### src/rtl/uart_pkg.sv
// Shared encodings for the UART transmit framer: parity selections, framer
// states and default frame geometry. Build option: UART_TX_BREAK_EN.
package uart_pkg;

   localparam logic [2:0] PAR_NONE  = 3'b000;
   localparam logic [2:0] PAR_ODD   = 3'b001;
   localparam logic [2:0] PAR_EVEN  = 3'b010;
   localparam logic [2:0] PAR_MARK  = 3'b011;
   localparam logic [2:0] PAR_SPACE = 3'b100;

   localparam int DEFAULT_DATA_W       = 8;
   localparam int DEFAULT_CLKS_PER_BIT = 16;

   typedef enum logic [2:0] {
      ST_IDLE,
      ST_START,
      ST_DATA,
      ST_PARITY,
      ST_STOP
`ifdef UART_TX_BREAK_EN
      , ST_BREAK
`endif
   } tx_state_t;

   // Encodings 101..111 are treated as "no parity slot".
   function automatic logic parity_enabled(input logic [2:0] ptype);
      return (ptype == PAR_ODD) || (ptype == PAR_EVEN) ||
             (ptype == PAR_MARK) || (ptype == PAR_SPACE);
   endfunction

   function automatic logic parity_bit(input logic [2:0] ptype, input logic xor_acc);
      case (ptype)
         PAR_ODD:  return ~xor_acc;
         PAR_EVEN: return xor_acc;
         PAR_MARK: return 1'b1;
         default:  return 1'b0;
      endcase
   endfunction

endpackage

### src/rtl/uart_tx_framer_timer.sv
// Bit-period timer: counts clk cycles while enabled and flags the last cycle
// (bit_end) and the one before it (bit_almost_end) of every bit period.
module uart_bit_timer #(
   parameter int CLKS_PER_BIT = 16
) (
   input  logic clk,
   input  logic rst,
   input  logic en,
   output logic bit_end,
   output logic bit_almost_end
);

   localparam int CNT_W = (CLKS_PER_BIT > 1) ? $clog2(CLKS_PER_BIT) : 1;
   localparam logic [CNT_W-1:0] LAST     = CNT_W'(CLKS_PER_BIT - 1);
   localparam logic [CNT_W-1:0] PRE_LAST = CNT_W'(CLKS_PER_BIT - 2);

   logic [CNT_W-1:0] cnt;

   // Held at zero while disabled, so every enable rising starts a fresh period.
   always_ff @(posedge clk or posedge rst) begin
      if (rst) begin
         cnt <= '0;
      end else if (!en || bit_end) begin
         cnt <= '0;
      end else begin
         cnt <= cnt + 1'b1;
      end
   end

   assign bit_end        = en && (cnt == LAST);
   assign bit_almost_end = en && (cnt == PRE_LAST);

endmodule

### src/rtl/uart_tx_framer.sv
// UART transmit framer: start bit, DATA_W data bits LSB first, optional parity,
// one or two stop bits. Build option UART_TX_BREAK_EN adds a break_req input.
module uart_tx_framer
   import uart_pkg::*;
#(
   parameter int DATA_W       = DEFAULT_DATA_W,
   parameter int CLKS_PER_BIT = DEFAULT_CLKS_PER_BIT
) (
   input  logic              clk,
   input  logic              rst,
   input  logic [DATA_W-1:0] data_in,
   input  logic              data_valid,
   output logic              data_ready,
   input  logic [2:0]        parity_type,
   input  logic              stop2,
`ifdef UART_TX_BREAK_EN
   input  logic              break_req,
`endif
   output logic              tx,
   output logic              busy,
   output logic              done
);

   localparam int BIT_W = $clog2(DATA_W + 1);

   tx_state_t         state;
   logic [DATA_W-1:0] shift_reg;
   logic [BIT_W-1:0]  bit_cnt;
   logic              par_acc;
   logic [2:0]        par_q;
   logic              stop2_q;

   logic timer_en;
   logic bit_end;
   logic bit_almost_end;
   logic last_data;
   logic last_stop;

   always_comb begin
      timer_en = (state != ST_IDLE);
`ifdef UART_TX_BREAK_EN
      if (state == ST_BREAK) timer_en = 1'b0;
`endif
   end

   assign last_data  = (bit_cnt == BIT_W'(DATA_W - 1));
   assign last_stop  = (bit_cnt == BIT_W'(stop2_q));
   assign data_ready = (state == ST_IDLE);

   uart_bit_timer #(
      .CLKS_PER_BIT(CLKS_PER_BIT)
   ) u_timer (
      .clk           (clk),
      .rst           (rst),
      .en            (timer_en),
      .bit_end       (bit_end),
      .bit_almost_end(bit_almost_end)
   );

   // tx is loaded with the value of the state being entered, so the line
   // changes on the same edge as the state and stays glitch-free.
   always_ff @(posedge clk or posedge rst) begin
      if (rst) begin
         state     <= ST_IDLE;
         tx        <= 1'b1;
         busy      <= 1'b0;
         done      <= 1'b0;
         shift_reg <= '0;
         bit_cnt   <= '0;
         par_acc   <= 1'b0;
         par_q     <= PAR_NONE;
         stop2_q   <= 1'b0;
      end else begin
         done <= 1'b0;
         case (state)
            ST_IDLE: begin
               // An offered word wins over a break so a handshake never drops data.
               if (data_valid) begin
                  state     <= ST_START;
                  tx        <= 1'b0;
                  busy      <= 1'b1;
                  shift_reg <= data_in;
                  par_q     <= parity_type;
                  stop2_q   <= stop2;
                  par_acc   <= 1'b0;
                  bit_cnt   <= '0;
               end
`ifdef UART_TX_BREAK_EN
               else if (break_req) begin
                  state <= ST_BREAK;
                  tx    <= 1'b0;
                  busy  <= 1'b1;
               end
`endif
            end
            ST_START: begin
               if (bit_end) begin
                  state <= ST_DATA;
                  tx    <= shift_reg[0];
               end
            end
            ST_DATA: begin
               if (bit_end) begin
                  shift_reg <= shift_reg >> 1;
                  par_acc   <= par_acc ^ shift_reg[0];
                  if (last_data) begin
                     bit_cnt <= '0;
                     if (parity_enabled(par_q)) begin
                        state <= ST_PARITY;
                        tx    <= parity_bit(par_q, par_acc ^ shift_reg[0]);
                     end else begin
                        state <= ST_STOP;
                        tx    <= 1'b1;
                     end
                  end else begin
                     bit_cnt <= bit_cnt + 1'b1;
                     tx      <= shift_reg[1];
                  end
               end
            end
            ST_PARITY: begin
               if (bit_end) begin
                  state <= ST_STOP;
                  tx    <= 1'b1;
               end
            end
            ST_STOP: begin
               if (bit_end) begin
                  if (last_stop) begin
                     state   <= ST_IDLE;
                     busy    <= 1'b0;
                     bit_cnt <= '0;
                  end else begin
                     bit_cnt <= bit_cnt + 1'b1;
                  end
                  tx <= 1'b1;
               end else if (bit_almost_end && last_stop) begin
                  done <= 1'b1;
               end
            end
`ifdef UART_TX_BREAK_EN
            ST_BREAK: begin
               if (!break_req) begin
                  state <= ST_IDLE;
                  tx    <= 1'b1;
                  busy  <= 1'b0;
               end
            end
`endif
            default: begin
               state <= ST_IDLE;
               tx    <= 1'b1;
               busy  <= 1'b0;
            end
         endcase
      end
   end

endmodule

### config.mk
export PLATFORM = asap7
export DESIGN_NAME = uart_tx_framer
export DESIGN_NICKNAME = d
export VERILOG_FILES = /design/src/rtl/uart_pkg.sv /design/src/rtl/uart_tx_framer_timer.sv /design/src/rtl/uart_tx_framer.sv
export SDC_FILE = /design/constraint.sdc
export NUM_CORES = 1
export LEC_CHECK = 0
export BUFFER_PORTS_ARGS = -buffer_cell BUFx2_ASAP7_75t_R
export CORE_AREA = 1 1 7.8 9.6
export CORNER = TC
export CTS_CLUSTER_DIAMETER = 40
export CTS_CLUSTER_SIZE = 12
export DETAILED_ROUTE_END_ITERATION = 8
export DIE_AREA = 0 0 8.8 10.6
export PLACE_DENSITY = 0.71
export SYNTH_ARGS = -nofsm -noshare
export SYNTH_HDL_FRONTEND = slang
export SYNTH_HIERARCHICAL = 1
export SYNTH_MINIMUM_KEEP_SIZE = 0
export SYNTH_SLANG_ARGS = --single-unit
### constraint.sdc
# times in ps, capacitances in fF
create_clock -name clk -period 750 [get_ports clk]
set_input_delay 150 -clock clk [delete_from_list [all_inputs] [get_ports clk]]
set_output_delay 150 -clock clk [all_outputs]
set_load 3 [all_outputs]
-- After elaboration in Yosys (flattened, before gate mapping)
Cells that the tools add are included.
- flip-flop bits (word level): 27
- bitwise logic cells: 3
- mux-type cells: 36
- equality and inequality tests: 20
- add/subtract/negate cells: 2
- reduce and logical (&&, ||, !) cells: 20
- operator list (cell ; count):
    $mux 3 ; 8
    $mux 4 ; 6
    $mux 8 ; 2
    $pmux 8 s2 ; 1
    $pmux 3 s5 ; 1
    $mux 1 ; 13
    $eq 3x2->1 const B ; 4
    $pmux 4 s3 ; 1
    $reduce_and 4->1 ; 3
    $ne 2x1->1 const B ; 5
    $add 4x1->4 const B ; 2
    $eq 4x4->1 const B ; 2
    $reduce_and 7->1 ; 1
    $eq 3x1->1 const B ; 2
    $eq 3x3->1 const B ; 2
    $ne 2x2->1 const B ; 3
    $pmux 1 s3 ; 2
    $reduce_bool 3->1 ; 2
    $eq 4x1->1 ; 1
    $eq 4x3->1 const B ; 1
    $logic_or 1x1->1 ; 4
    $pmux 1 s4 ; 1
    $logic_and 1x1->1 ; 3
    $logic_not 3->1 ; 1
    9 further kinds ; 10

-- Logic depth before layout (Yosys ltp)
Gate-level depths: netlist of the first run.
- depth in word-level cells: 8
- gate-level depth with buffers: 13
- depth with buffers taken out: 10

-- Modules after synthesis
Netlist of the first run, hierarchy kept.
- modules (own cells, without submodules) (module ; area an instance (µm²) ; cells an instance ; times used ; seq. area each (µm²)):
    uart_tx_framer ; 21.666 ; 155 ; 1 ; 8.719
    uart_bit_timer ; 2.974 ; 20 ; 1 ; 1.516

-- Worst setup path before layout of the first run
OpenSTA, ideal clock, no wires.
- kind: register -> register
- from: reg state[0]
- to: reg state[0]
- stages on the path, launching flop included: 14
- path slack: 340.6 ps
- arrival time: 389.8 ps
- clock period less this slack: 409.4 ps
- buffers on the path: 3
- cells stage by stage: DFFASRHQNx1 > BUFx12f > AND3x1 > BUFx2 > INVx1 > INVx1 > OR5x1 > INVx1 > BUFx3 > AND4x1 > AOI211x1 > NOR2x1 > OA21x2 > OA211x2
- RTL lines (what ; RTL line ; source):
    start, declared ; uart_tx_framer.sv:26 ; tx_state_t state;
    start signal, assigned ; uart_tx_framer.sv:64 ; state <= ST_IDLE;
    start signal, assigned ; uart_tx_framer.sv:79 ; state <= ST_START;
    start signal, assigned ; uart_tx_framer.sv:98 ; state <= ST_DATA;
    $logic_not 3->1 * ; - ;
    via data_ready ; uart_tx_framer.sv:13 ; output logic data_ready,
    $ne 2x2->1 (no line) ; - ;
    $reduce_and 7->1 (no line) ; - ;
Mark *: on every way through the listed nets, which the timed path passes. The rest lies on a longest branch.
A chain may end at the register's enable or synchronous reset.

-- Worst setup path after layout of the first run
- from: reg state[2]
- to: reg state[0]
- cells in the longest elaborated chain, start to end: 4
- RTL lines (what ; RTL line ; source):
    $reduce_bool 3->1 * ; uart_tx_framer.sv:40 ; timer_en = (state != ST_IDLE);
    via timer_en ; uart_tx_framer.sv:33 ; logic timer_en;
    $logic_and 1x1->1 * ; uart_tx_framer_timer.sv:30 ; assign bit_end = en && (cnt == LAST);
    via bit_end ; uart_tx_framer.sv:34 ; logic bit_end;
    $ne 2x1->1 (no line) ; - ;
    $reduce_and 7->1 (no line) * ; - ;
Marks and branches as above.

==> results by group, run 1 <==
Worst setup path
  • Kind of critical path: reg -> reg
  • Max FO, Critical Path: 16
  • Critical Path End Type: register
  • CP delay by family, top: simple AND/OR/NAND/NOR gates
  • Slowest stage cell, crit path: DFFASRHQNx1
  • CP peak stage delay: 121 ps
  • CP most frequent cell: INVx1
  • Startpoint types: register
  • Req. time, crit path: 789 ps
  • Crit path DAT: 512 ps
  • CP Cell Sequence: AND3x1, INVx1, INVx1, OR5x1, INVx1, AND4x1, AOI211x1, NOR2x1, OA21x2, OA211x2
  • Buf/Inv on CP: 3

Floorplanning
  • Core area: 56.5 sq um
  • Initial Utilization: 43.6%
  • Die area: 93.3 sq um
  • I/O pin count: 19
  • Die H: 10.6 microns
  • Die X: 8.80 microns
  • FP Rows: 31

Timing
  • Slew HR: 37.6%
  • Setup violations, final: 0
  • Final hold violations: 0
  • Final min period: 474 ps
  • Slew @ Worst Pin: 200 ps
  • Worst setup margin: 276 ps
  • Final Cycle Share: 63.2%
  • Hold_ws: 54.7 ps
  • Post-Route Setup TNS: 0 ps
  • Max Fclk: 2.11 GHz
  • Slew Limit Fails: 0
  • Clk_skew: 6.28 ps
  • RSZ-0062 raised after global routing: no

Global route
  • Most used routing layer: M3
  • Total track usage: 5.75%
  • M2 global-route usage: 11.2%
  • Vias in the first global route: 1556
  • Congestion Overflow GR: 0
  • M4 Use GR: 1.19%
  • Grt M3 use: 13.0%
  • First-pass GRT wire length: 687 microns
  • Largest net degree at the start of global routing: 24

Route
  • Detailed Routing Iterations Pass 1: 3
  • DR iter-0 viols: 55
  • Avg WL per Cell: 1.50 microns
  • ANT nets after route: 0
  • DR vias: 1645
  • Drt total wl: 413 microns
  • DRC viols: 0
  • DR vias/cell: 5.98

Clock network
  • CTS tree: built
  • TritonCTS Buffers: 3
  • Clk sinks: 27
  • CTS resizes: 0
  • Clk Latency, worst-skew pair: 52 ps
  • Clock-pin slew on the worst setup and hold paths: 45 ps
  • Root Driver: BUFx2
  • Clock Path Buffers: 2
  • # Post-CTS Setup Buffers: 0
  • Hold bufs inserted after CTS: 0
  • H-tree levels: 1

Final layout
  • Post-Layout Cell Count: 275
  • Layout area overhead: 13.1%
  • Nets@finish: 229
  • Finished Core Util: 49.3%
  • Max reg flops: 8
  • Ant diodes: 0
  • Ratio of cells with drive above 1 in the final layout: 27.7%

Outcome
  • Status: finished clean

Placed design
  • Placed cell count: 271
  • Port bufs: 18
  • Post-DP HPWL: 312 microns
  • Placer Congestion: 0.503
  • Pre-CTS WS: 288 ps

Logic synthesis
  • Synthesized instance count: 175
  • Syn avg cell area: 0.141 sq um
  • Yosys reg bits: 27
  • Register area share after synthesis: 41.5%
  • Post-Syn Area: 24.6 sq um
  • Synth warn: 33
  • Count of different cell masters after synthesis: 35

Power
  • Leakage: 0.0174 uW
  • Power per standard cell area: 7710 nW/um^2
  • Worst VDD drop: 1.30 mV

Hold path
  • Worst Hold Class: reg -> reg

Flow run
  • Max cap viols: 0
kinds of logic after synthesis:
group | count (synthesis) | synth area share (%)
compound gates | 55 | 24.5
xor+xnor | 4 | 2.66
buf+inv | 34 | 10.1
flops | 27 | 41.5
other cells | 2 | 0.355
simple gates | 53 | 20.8
stage by stage:
step / area, sq um / total power [uW]
2_1_floorplan: 25.7 / 196
3_5_place_dp: 27.6 / 198
5_1_grt: 27.9 / 223
3_3_place_gp: 27.6 / 197
6_report: 27.9 / 215
4_1_cts: 27.9 / 216
cell usage after synthesis:
| master | instances | area share (%) |
|---|---|---|
| OA211x2 | 10 | 4.7 |
| OAI21x1 | 4 | 1.9 |
| NAND3x2 | 1 | 1.2 |
| AO21x2 | 1 | 0.41 |
| XNOR2x1 | 1 | 0.71 |
| AO21x1 | 14 | 5.0 |
| INVx2 | 2 | 0.47 |
| INVx8 | 1 | 0.59 |
| BUFx2 | 1 | 0.30 |
| XNOR2x2 | 1 | 0.65 |
| OR2x2 | 1 | 0.36 |
| AND2x4 | 1 | 0.59 |
| AND3x1 | 9 | 3.2 |
| AOI211x1 | 3 | 2.1 |
| BUFx3 | 3 | 1.1 |
| AO22x1 | 2 | 1.1 |
| INVx1 | 22 | 3.9 |
| DFFASRHQNx1 | 27 | 42 |
| BUFx6f | 2 | 1.2 |
| TIEHIx1 | 2 | 0.36 |
| NAND2x2 | 1 | 0.59 |
| AND3x2 | 1 | 0.41 |
| AND4x1 | 4 | 1.7 |
| NOR2x1 | 5 | 1.8 |
| AOI21x1 | 8 | 3.8 |
| BUFx12f | 2 | 2.1 |
| AND2x2 | 4 | 1.4 |
| OA21x2 | 11 | 4.6 |
| OR4x1 | 3 | 1.2 |
| AO32x1 | 2 | 0.95 |
| OR5x1 | 2 | 0.95 |
| OR3x1 | 7 | 2.5 |
| BUFx4f | 1 | 0.47 |
| NAND2x1 | 14 | 5.0 |
| XOR2x2 | 2 | 1.3 |
cell usage in the layout (no fill, tap or decap), types with 5 or more instances in the layout:
cell,netlist,final
AND3x1,9,9
AO21x1,14,14
AOI21x1,8,8
BUFx2,1,22
DFFASRHQNx1,27,27
INVx1,22,22
NAND2x1,14,14
NOR2x1,5,5
OA211x2,10,10
OA21x2,11,11
OR3x1,7,7
TIEHIx1,2,27
power breakdown:
| part | total, uW | switching [uW] | internal [uW] |
|---|---|---|---|
| Combinational | 112 | 56.9 | 54.9 |
| Clock | 17.7 | 12.3 | 5.47 |
| Sequential | 85.4 | 23.2 | 62.2 |
routing by layer:
metal	wire length, microns	share of wire, %
M7	0	0
M6	0	0
M5	16	3.9
M4	31	7.5
M3	226	55
M2	139	34
final timing paths:
kind | slack (ps) | start | depth (start not counted) | endpoint
min in group asynchronous | 93 | rst | 2 | u_timer/cnt[0]$_DFF_PP0_
worst max register to register | 276 | state[2]$_DFFE_PP0P_ | 10 | state[0]$_DFFE_PP0P_
worst min-delay path | 55 | shift_reg[6]$_DFFE_PP0P_ | 1 | shift_reg[6]$_DFFE_PP0P_
max in group asynchronous | 527 | rst | 2 | tx$_DFFE_PP1P_
worst max-delay path | 276 | state[2]$_DFFE_PP0P_ | 10 | state[0]$_DFFE_PP0P_
worst min register to register | 55 | shift_reg[6]$_DFFE_PP0P_ | 1 | shift_reg[6]$_DFFE_PP0P_
area by class of cell:
cell class	count	area (sq um)
flip-flops and latches	27	10.2
multi-input cells	112	11.8
fillers	313	28.6
clock buffers	4	0.292
repair buffers	18	1.31
inverters	25	1.22
well taps	62	1.81
tie cells	27	1.18
worst reg2reg max path, delay by kind of cell (launching register included):
family                 cells  stage delay, ps
AOI/OAI and AO/OA          3              86
buffers and inverters      3              83
DFF                        1             121
and+or+nand+nor            4             173
(Power assumes the default switching activity.)
==> inputs of run 2 (changes only) <==
==> constraint.sdc (replaced) <==
# times in ps, capacitances in fF
create_clock -name clk -period 450 [get_ports clk]
set_input_delay 90 -clock clk [delete_from_list [all_inputs] [get_ports clk]]
set_output_delay 90 -clock clk [all_outputs]
set_load 3 [all_outputs]
==> results by group, run 2 (same netlist as run 1, synthesis figures left out) <==
Outcome
  • Status: finished clean

Timing
  • Clk_skew: 5.92 ps (-0.365 ps)
  • Slew HR: 55.5% (+18 points)
  • Setup violations, final: 0 (unchanged)
  • Final min period: 373 ps (-101 ps)
  • Slew Limit Fails: 0 (unchanged)
  • RSZ-0062 raised after global routing: no
  • Slew @ Worst Pin: 142 ps (-57.3 ps)
  • Post-Route Setup TNS: 0 ps (unchanged)
  • Max Fclk: 2.68 GHz (+27%)
  • Final Cycle Share: 82.8% (+20 points)
  • Final hold violations: 0 (unchanged)

Floorplanning
  • Core area: 56.5 sq um (unchanged)
  • Die H: 10.6 microns (unchanged)
  • Die X: 8.80 microns (unchanged)
  • Initial Utilization: 43.6% (unchanged)
  • FP Rows: 31 (unchanged)
  • I/O pin count: 19 (unchanged)
  • Die area: 93.3 sq um (unchanged)

Power
  • Power per standard cell area: 13100 nW/um^2 (+70%)
  • Worst VDD drop: 2.33 mV (+79%)
  • P_sw: 155 uW (+68%)
  • Clk pwr share: 10.0% (+1.7 points)
  • Comb pwr share: 55.5% (+3.5 points)
  • Leakage: 0.0183 uW (+4.9%)
  • Internal Pwr Total: 217 uW (+77%)
  • Seq pwr share: 34.4% (-5.3 points)
  • Switch share: 41.7% (-1.2 points)

Global route
  • Largest net degree at the start of global routing: 24 (unchanged)
  • Total track usage: 5.87% (+0.12 points)
  • Vias in the first global route: 1592 (+2.3%)
  • Congestion Overflow GR: 0 (unchanged)
  • First-pass GRT wire length: 712 microns (+3.6%)

Route
  • Avg WL per Cell: 1.48 microns (-1.5%)
  • Detailed Routing Iterations Pass 1: 3 (unchanged)
  • DR vias: 1649 (+0.24%)
  • DR vias/cell: 5.89 (-1.5%)
  • DRC viols: 0 (unchanged)
  • ANT nets after route: 0 (unchanged)
  • DR iter-0 viols: 74 (+35%)
  • Drt total wl: 414 microns (+0.24%)

Placed design
  • Port bufs: 18 (unchanged)
  • Post-DP HPWL: 316 microns (+1.3%)
  • Placer Congestion: 0.515 (+2.4%)

Final layout
  • Max reg flops: 8 (unchanged)
  • Leading cell types in the layout, fill and taps excluded: DFFASRHQNx1, TIEHIx1, INVx1, BUFx2
  • Ratio of cells with drive above 1 in the final layout: 29.4% (+1.7 points)
  • Ant diodes: 0 (unchanged)
  • Nets@finish: 234 (+2.2%)
  • Layout area overhead: 15.4%
  • Finished Core Util: 50.3% (+1.0 points)

Clock network
  • Clk Latency, worst-skew pair: 52 ps (about the same)
  • Clk sinks: 27 (unchanged)
  • # Post-CTS Setup Buffers: 0 (unchanged)
  • Clock-pin slew on the worst setup and hold paths: 46 ps (+2 ps)
  • TritonCTS Buffers: 3 (unchanged)
  • CTS resizes: 0 (unchanged)
  • Root Driver: BUFx2
  • Clock Path Buffers: 2 (unchanged)
  • Hold bufs inserted after CTS: 0 (unchanged)
  • H-tree levels: 1 (unchanged)
  • CTS tree: built

Worst setup path
  • Req. time, crit path: 491 ps (-297 ps)
  • CP most frequent cell: INVx1
  • Slowest stage cell, crit path: DFFASRHQNx1
  • Reg2Reg Launch Point: state[2]$_DFFE_PP0P_
  • Crit path DAT: 414 ps (-98 ps)
  • Critical Path End Type: register
  • Max FO, Critical Path: 8 (-8)
  • Kind of critical path: reg -> reg
  • CP peak stage delay: 70 ps (-51 ps)
  • Flop2flop setup slack: 77 ps (-199 ps)
  • R2R Path End: state[0]$_DFFE_PP0P_
  • CP Cell Sequence: AND3x1, INVx1, INVx1, OR5x1, INVx1, AND4x1, AOI211x1, NOR2x1, OA21x2, OA211x2
  • Startpoint types: register
  • R2R depth: 10 (unchanged)

Flow run
  • Max cap viols: 0 (unchanged)

Hold path
  • Worst Hold Class: in -> async
-- run 2: metal layers --
metal	vias to the layer above	track usage [%]	routed length, microns
M5	0	1.95	13
M1	657	-	-
M2	905	12.6	148
M4	14	1.15	28
M3	73	12.7	223
M6	0	0	0
M7	-	0	0
-- run 2: worst max-delay path by stage --
stage | startpoint | end | slack, ps
3_5_place_dp | state[2]$_DFFE_PP0P_ | state[0]$_DFFE_PP0P_ | 83
6_report | state[2]$_DFFE_PP0P_ | state[0]$_DFFE_PP0P_ | 77
5_1_grt | state[2]$_DFFE_PP0P_ | state[0]$_DFFE_PP0P_ | 61
3_3_place_gp | state[0]$_DFFE_PP0P_ | state[0]$_DFFE_PP0P_ | 91
4_1_cts | state[2]$_DFFE_PP0P_ | state[0]$_DFFE_PP0P_ | 77
2_1_floorplan | state[0]$_DFFE_PP0P_ | state[0]$_DFFE_PP0P_ | 41
-- run 2: per-stage QoR --
step	total power, uW	cells	area, sq um	hold slack (ps)	worst slack, ps
4_1_cts	374	280	28.4	32.6	76.8
6_report	372	280	28.4	33.4	77.4
5_1_grt	388	280	28.4	32.1	60.7
2_1_floorplan	326	200	25.7	55.1	40.6
3_5_place_dp	338	276	28.0	57.8	82.9
3_3_place_gp	337	276	28.0	56.8	91.5
-- run 2: area by class of cell --
type	count	area, sq um
fillers	314	28.1
tie cells	27	1.18
multi-input cells	112	11.8
well taps	62	1.81
inverters	25	1.22
flip-flops and latches	27	10.2
repair buffers	23	1.75
clock buffers	4	0.423
-- run 2: power by group through the flow --
stage / clock [uW] / sequential, uW / combinational, uW
6_report: 37.3 / 128 / 207
5_1_grt: 40.5 / 131 / 217
3_5_place_dp: 0 / 131 / 207
4_1_cts: 38.1 / 128 / 208
2_1_floorplan: 0 / 128 / 198
3_3_place_gp: 0 / 130 / 207
-- run 2: worst max-delay path, delay by kind of cell (launching register included) --
kind | cells | cell delay, ps
AND/OR/NAND/NOR | 4 | 136
AO/OA/AOI/OAI | 3 | 84
flip-flops | 1 | 70
buffers and inverters | 3 | 70
==> inputs of run 3 (changes only) <==
==> constraint.sdc (replaced) <==
# times in ps, capacitances in fF
create_clock -name clk -period 390 [get_ports clk]
set_input_delay 78 -clock clk [delete_from_list [all_inputs] [get_ports clk]]
set_output_delay 78 -clock clk [all_outputs]
set_load 3 [all_outputs]
==> results by group, run 3 (same netlist as run 1, synthesis figures left out) <==
Outcome
  • Status: finished clean

Clock network
  • TritonCTS Buffers: 3 (unchanged)
  • Clk sinks: 27 (unchanged)
  • Hold bufs inserted after CTS: 0 (unchanged)
  • Root Driver: BUFx2
  • CTS tree: built
  • # Post-CTS Setup Buffers: 0 (unchanged)
  • H-tree levels: 1 (unchanged)
  • CTS resizes: 0 (unchanged)
  • Clock-pin slew on the worst setup and hold paths: 44 ps (-2 ps)
  • Clock Path Buffers: 2 (unchanged)
  • Clk Latency, worst-skew pair: 51 ps (about the same)

Placed design
  • Post-DP HPWL: 316 microns (-0.13%)
  • Port bufs: 18 (unchanged)
  • Pre-CTS WS: 32.8 ps (-50.2 ps)
  • Placer Congestion: 0.532 (+3.3%)
  • Placed cell count: 276 (unchanged)

Final layout
  • Nets@finish: 234 (unchanged)
  • Max reg flops: 8 (unchanged)
  • Finished Core Util: 50.2% (-0.18 points)
  • FF/Latch Area: 10.2 sq um (unchanged)
  • Layout area overhead: 15.0%
  • Multi-input logic area: 11.8 sq um (unchanged)
  • Leading cell types in the layout, fill and taps excluded: DFFASRHQNx1, TIEHIx1, BUFx2, INVx1
  • Fillers: 311 (-0.96%)
  • Ratio of cells with drive above 1 in the final layout: 29.8% (+0.46 points)
  • Ant diodes: 0 (unchanged)
  • Post-Layout Cell Count: 280 (unchanged)

Power
  • P_sw: 179 uW (+15%)
  • Comb pwr share: 56.9% (+1.4 points)
  • Switch share: 42.4% (+0.66 points)
  • Clk pwr share: 8.1% (-1.9 points)
  • Seq pwr share: 35.0% (+0.6 points)
  • Leakage: 0.0181 uW (-1.0%)
  • Power per standard cell area: 14900 nW/um^2 (+14%)
  • Worst VDD drop: 2.67 mV (+15%)
  • Total power: 421 uW (+13%)
  • Internal Pwr Total: 243 uW (+12%)

Route
  • ANT nets after route: 0 (unchanged)
  • DRC viols: 0 (unchanged)
  • Drt total wl: 406 microns (-1.9%)
  • DR vias: 1673 (+1.5%)
  • DR vias/cell: 5.98 (+1.5%)
  • DR iter-0 viols: 41 (-45%)
  • Detailed Routing Iterations Pass 1: 2 (-1)
  • Avg WL per Cell: 1.45 microns (-1.9%)

Floorplanning
  • I/O pin count: 19 (unchanged)
  • Core area: 56.5 sq um (unchanged)
  • Die H: 10.6 microns (unchanged)
  • Initial Utilization: 43.6% (unchanged)
  • Die X: 8.80 microns (unchanged)
  • FP Rows: 31 (unchanged)
  • Die area: 93.3 sq um (unchanged)

Global route
  • M2 global-route usage: 12.0% (-0.65 points)
  • Congestion Overflow GR: 0 (unchanged)
  • First-pass GRT wire length: 684 microns (-3.9%)
  • Most used routing layer: M3
  • Total track usage: 5.72% (-0.15 points)
  • M4 Use GR: 1.11% (-0.044 points)
  • Grt M3 use: 12.3% (-0.41 points)
  • Largest net degree at the start of global routing: 19 (-21%)
  • Vias in the first global route: 1595 (+0.19%)

Worst setup path
  • Kind of critical path: reg -> reg
  • Max FO, Critical Path: 8 (unchanged)
  • Critical Path End Type: register
  • Req. time, crit path: 430 ps (-61 ps)
  • Crit path DAT: 406 ps (-8 ps)
  • Startpoint types: register

Timing
  • Max Fclk: 2.74 GHz (+2.0%)
  • Slew HR: 54.9% (-0.54 points)
  • Setup violations, final: 0 (unchanged)
  • Slew Limit Fails: 0 (unchanged)
  • Final hold violations: 0 (unchanged)
  • RSZ-0062 raised after global routing: no
  • Post-Route Setup TNS: 0 ps (unchanged)
  • Worst setup margin: 24.6 ps (-52.8 ps)
  • Final min period: 365 ps (-7.18 ps)
  • Slew @ Worst Pin: 144 ps (+1.74 ps)
  • Final Cycle Share: 93.7% (+11 points)
  • Clk_skew: 5.48 ps (-0.440 ps)

Hold path
  • Worst Hold Class: in -> async

Flow run
  • Max cap viols: 0 (unchanged)
## run 3: cell types whose count changed in the layout (fill, tap and decap cells not counted)
cell / previous run / this run
BUFx2: 21 / 22
INVx3: 0 / 1
BUFx10: 1 / 0
INVx1: 22 / 21
## run 3: path summary, 6_finish.rpt
path,slack [ps],to,start,depth (start not counted)
setup / recovery,25,state[0]$_DFFE_PP0P_,state[2]$_DFFE_PP0P_,10
hold / removal,23,u_timer/cnt[2]$_DFF_PP0_,rst,2
setup reg to reg,25,state[0]$_DFFE_PP0P_,state[2]$_DFFE_PP0P_,10
hold reg to reg,54,shift_reg[5]$_DFFE_PP0P_,shift_reg[5]$_DFFE_PP0P_,1
max in group asynchronous,261,par_acc$_DFFE_PP0P_,rst,3
min in group clk,41,par_q[0]$_DFFE_PP0P_,parity_type[0],2
## run 3: routing by layer
layer  wire [microns]  vias to the layer above  share of wire, %
M7                  0                        -                 0
M6                  0                        0                 0
M5                 14                        0               3.4
M4                 23                       14               5.7
M3                214                       68                53
M2                153                      934                38
M1                  -                      657                 -
## run 3: per-stage QoR
| step | hold slack (ps) | cell area, sq um |
|---|---|---|
| detailed placement | 57.3 | 28.1 |
| finish | 23.0 | 28.3 |
| global placement | 57.0 | 28.1 |
| CTS | 22.6 | 28.3 |
| global route | 20.9 | 28.3 |
| floorplan | 55.1 | 25.7 |
## run 3: area by class of cell
type                    count  area share [%]
flip-flops and latches     27            36.1
repair buffers             23            6.17
well taps                  62            6.38
inverters                  25            4.42
clock buffers               4            1.03
multi-input cells         112            41.7
tie cells                  27            4.17
## run 3: critical path, stage by stage (launching register included)
cell	delay, ps
DFFASRHQNx1	69
AND3x1	29
INVx3	14
INVx1	8
OR5x1	45
INVx1	36
AND4x1	39
AOI211x1	30
NOR2x1	28
OA21x2	28
OA211x2	26
## run 3: power groups by stage
stage	sequential (uW)	combinational [uW]	clock, uW
after CTS	147	240	34.7
final	147	240	34.0
after global placement	151	240	0
after global routing	150	252	37.0
after detailed placement	150	240	0
after floorplan	147	231	0
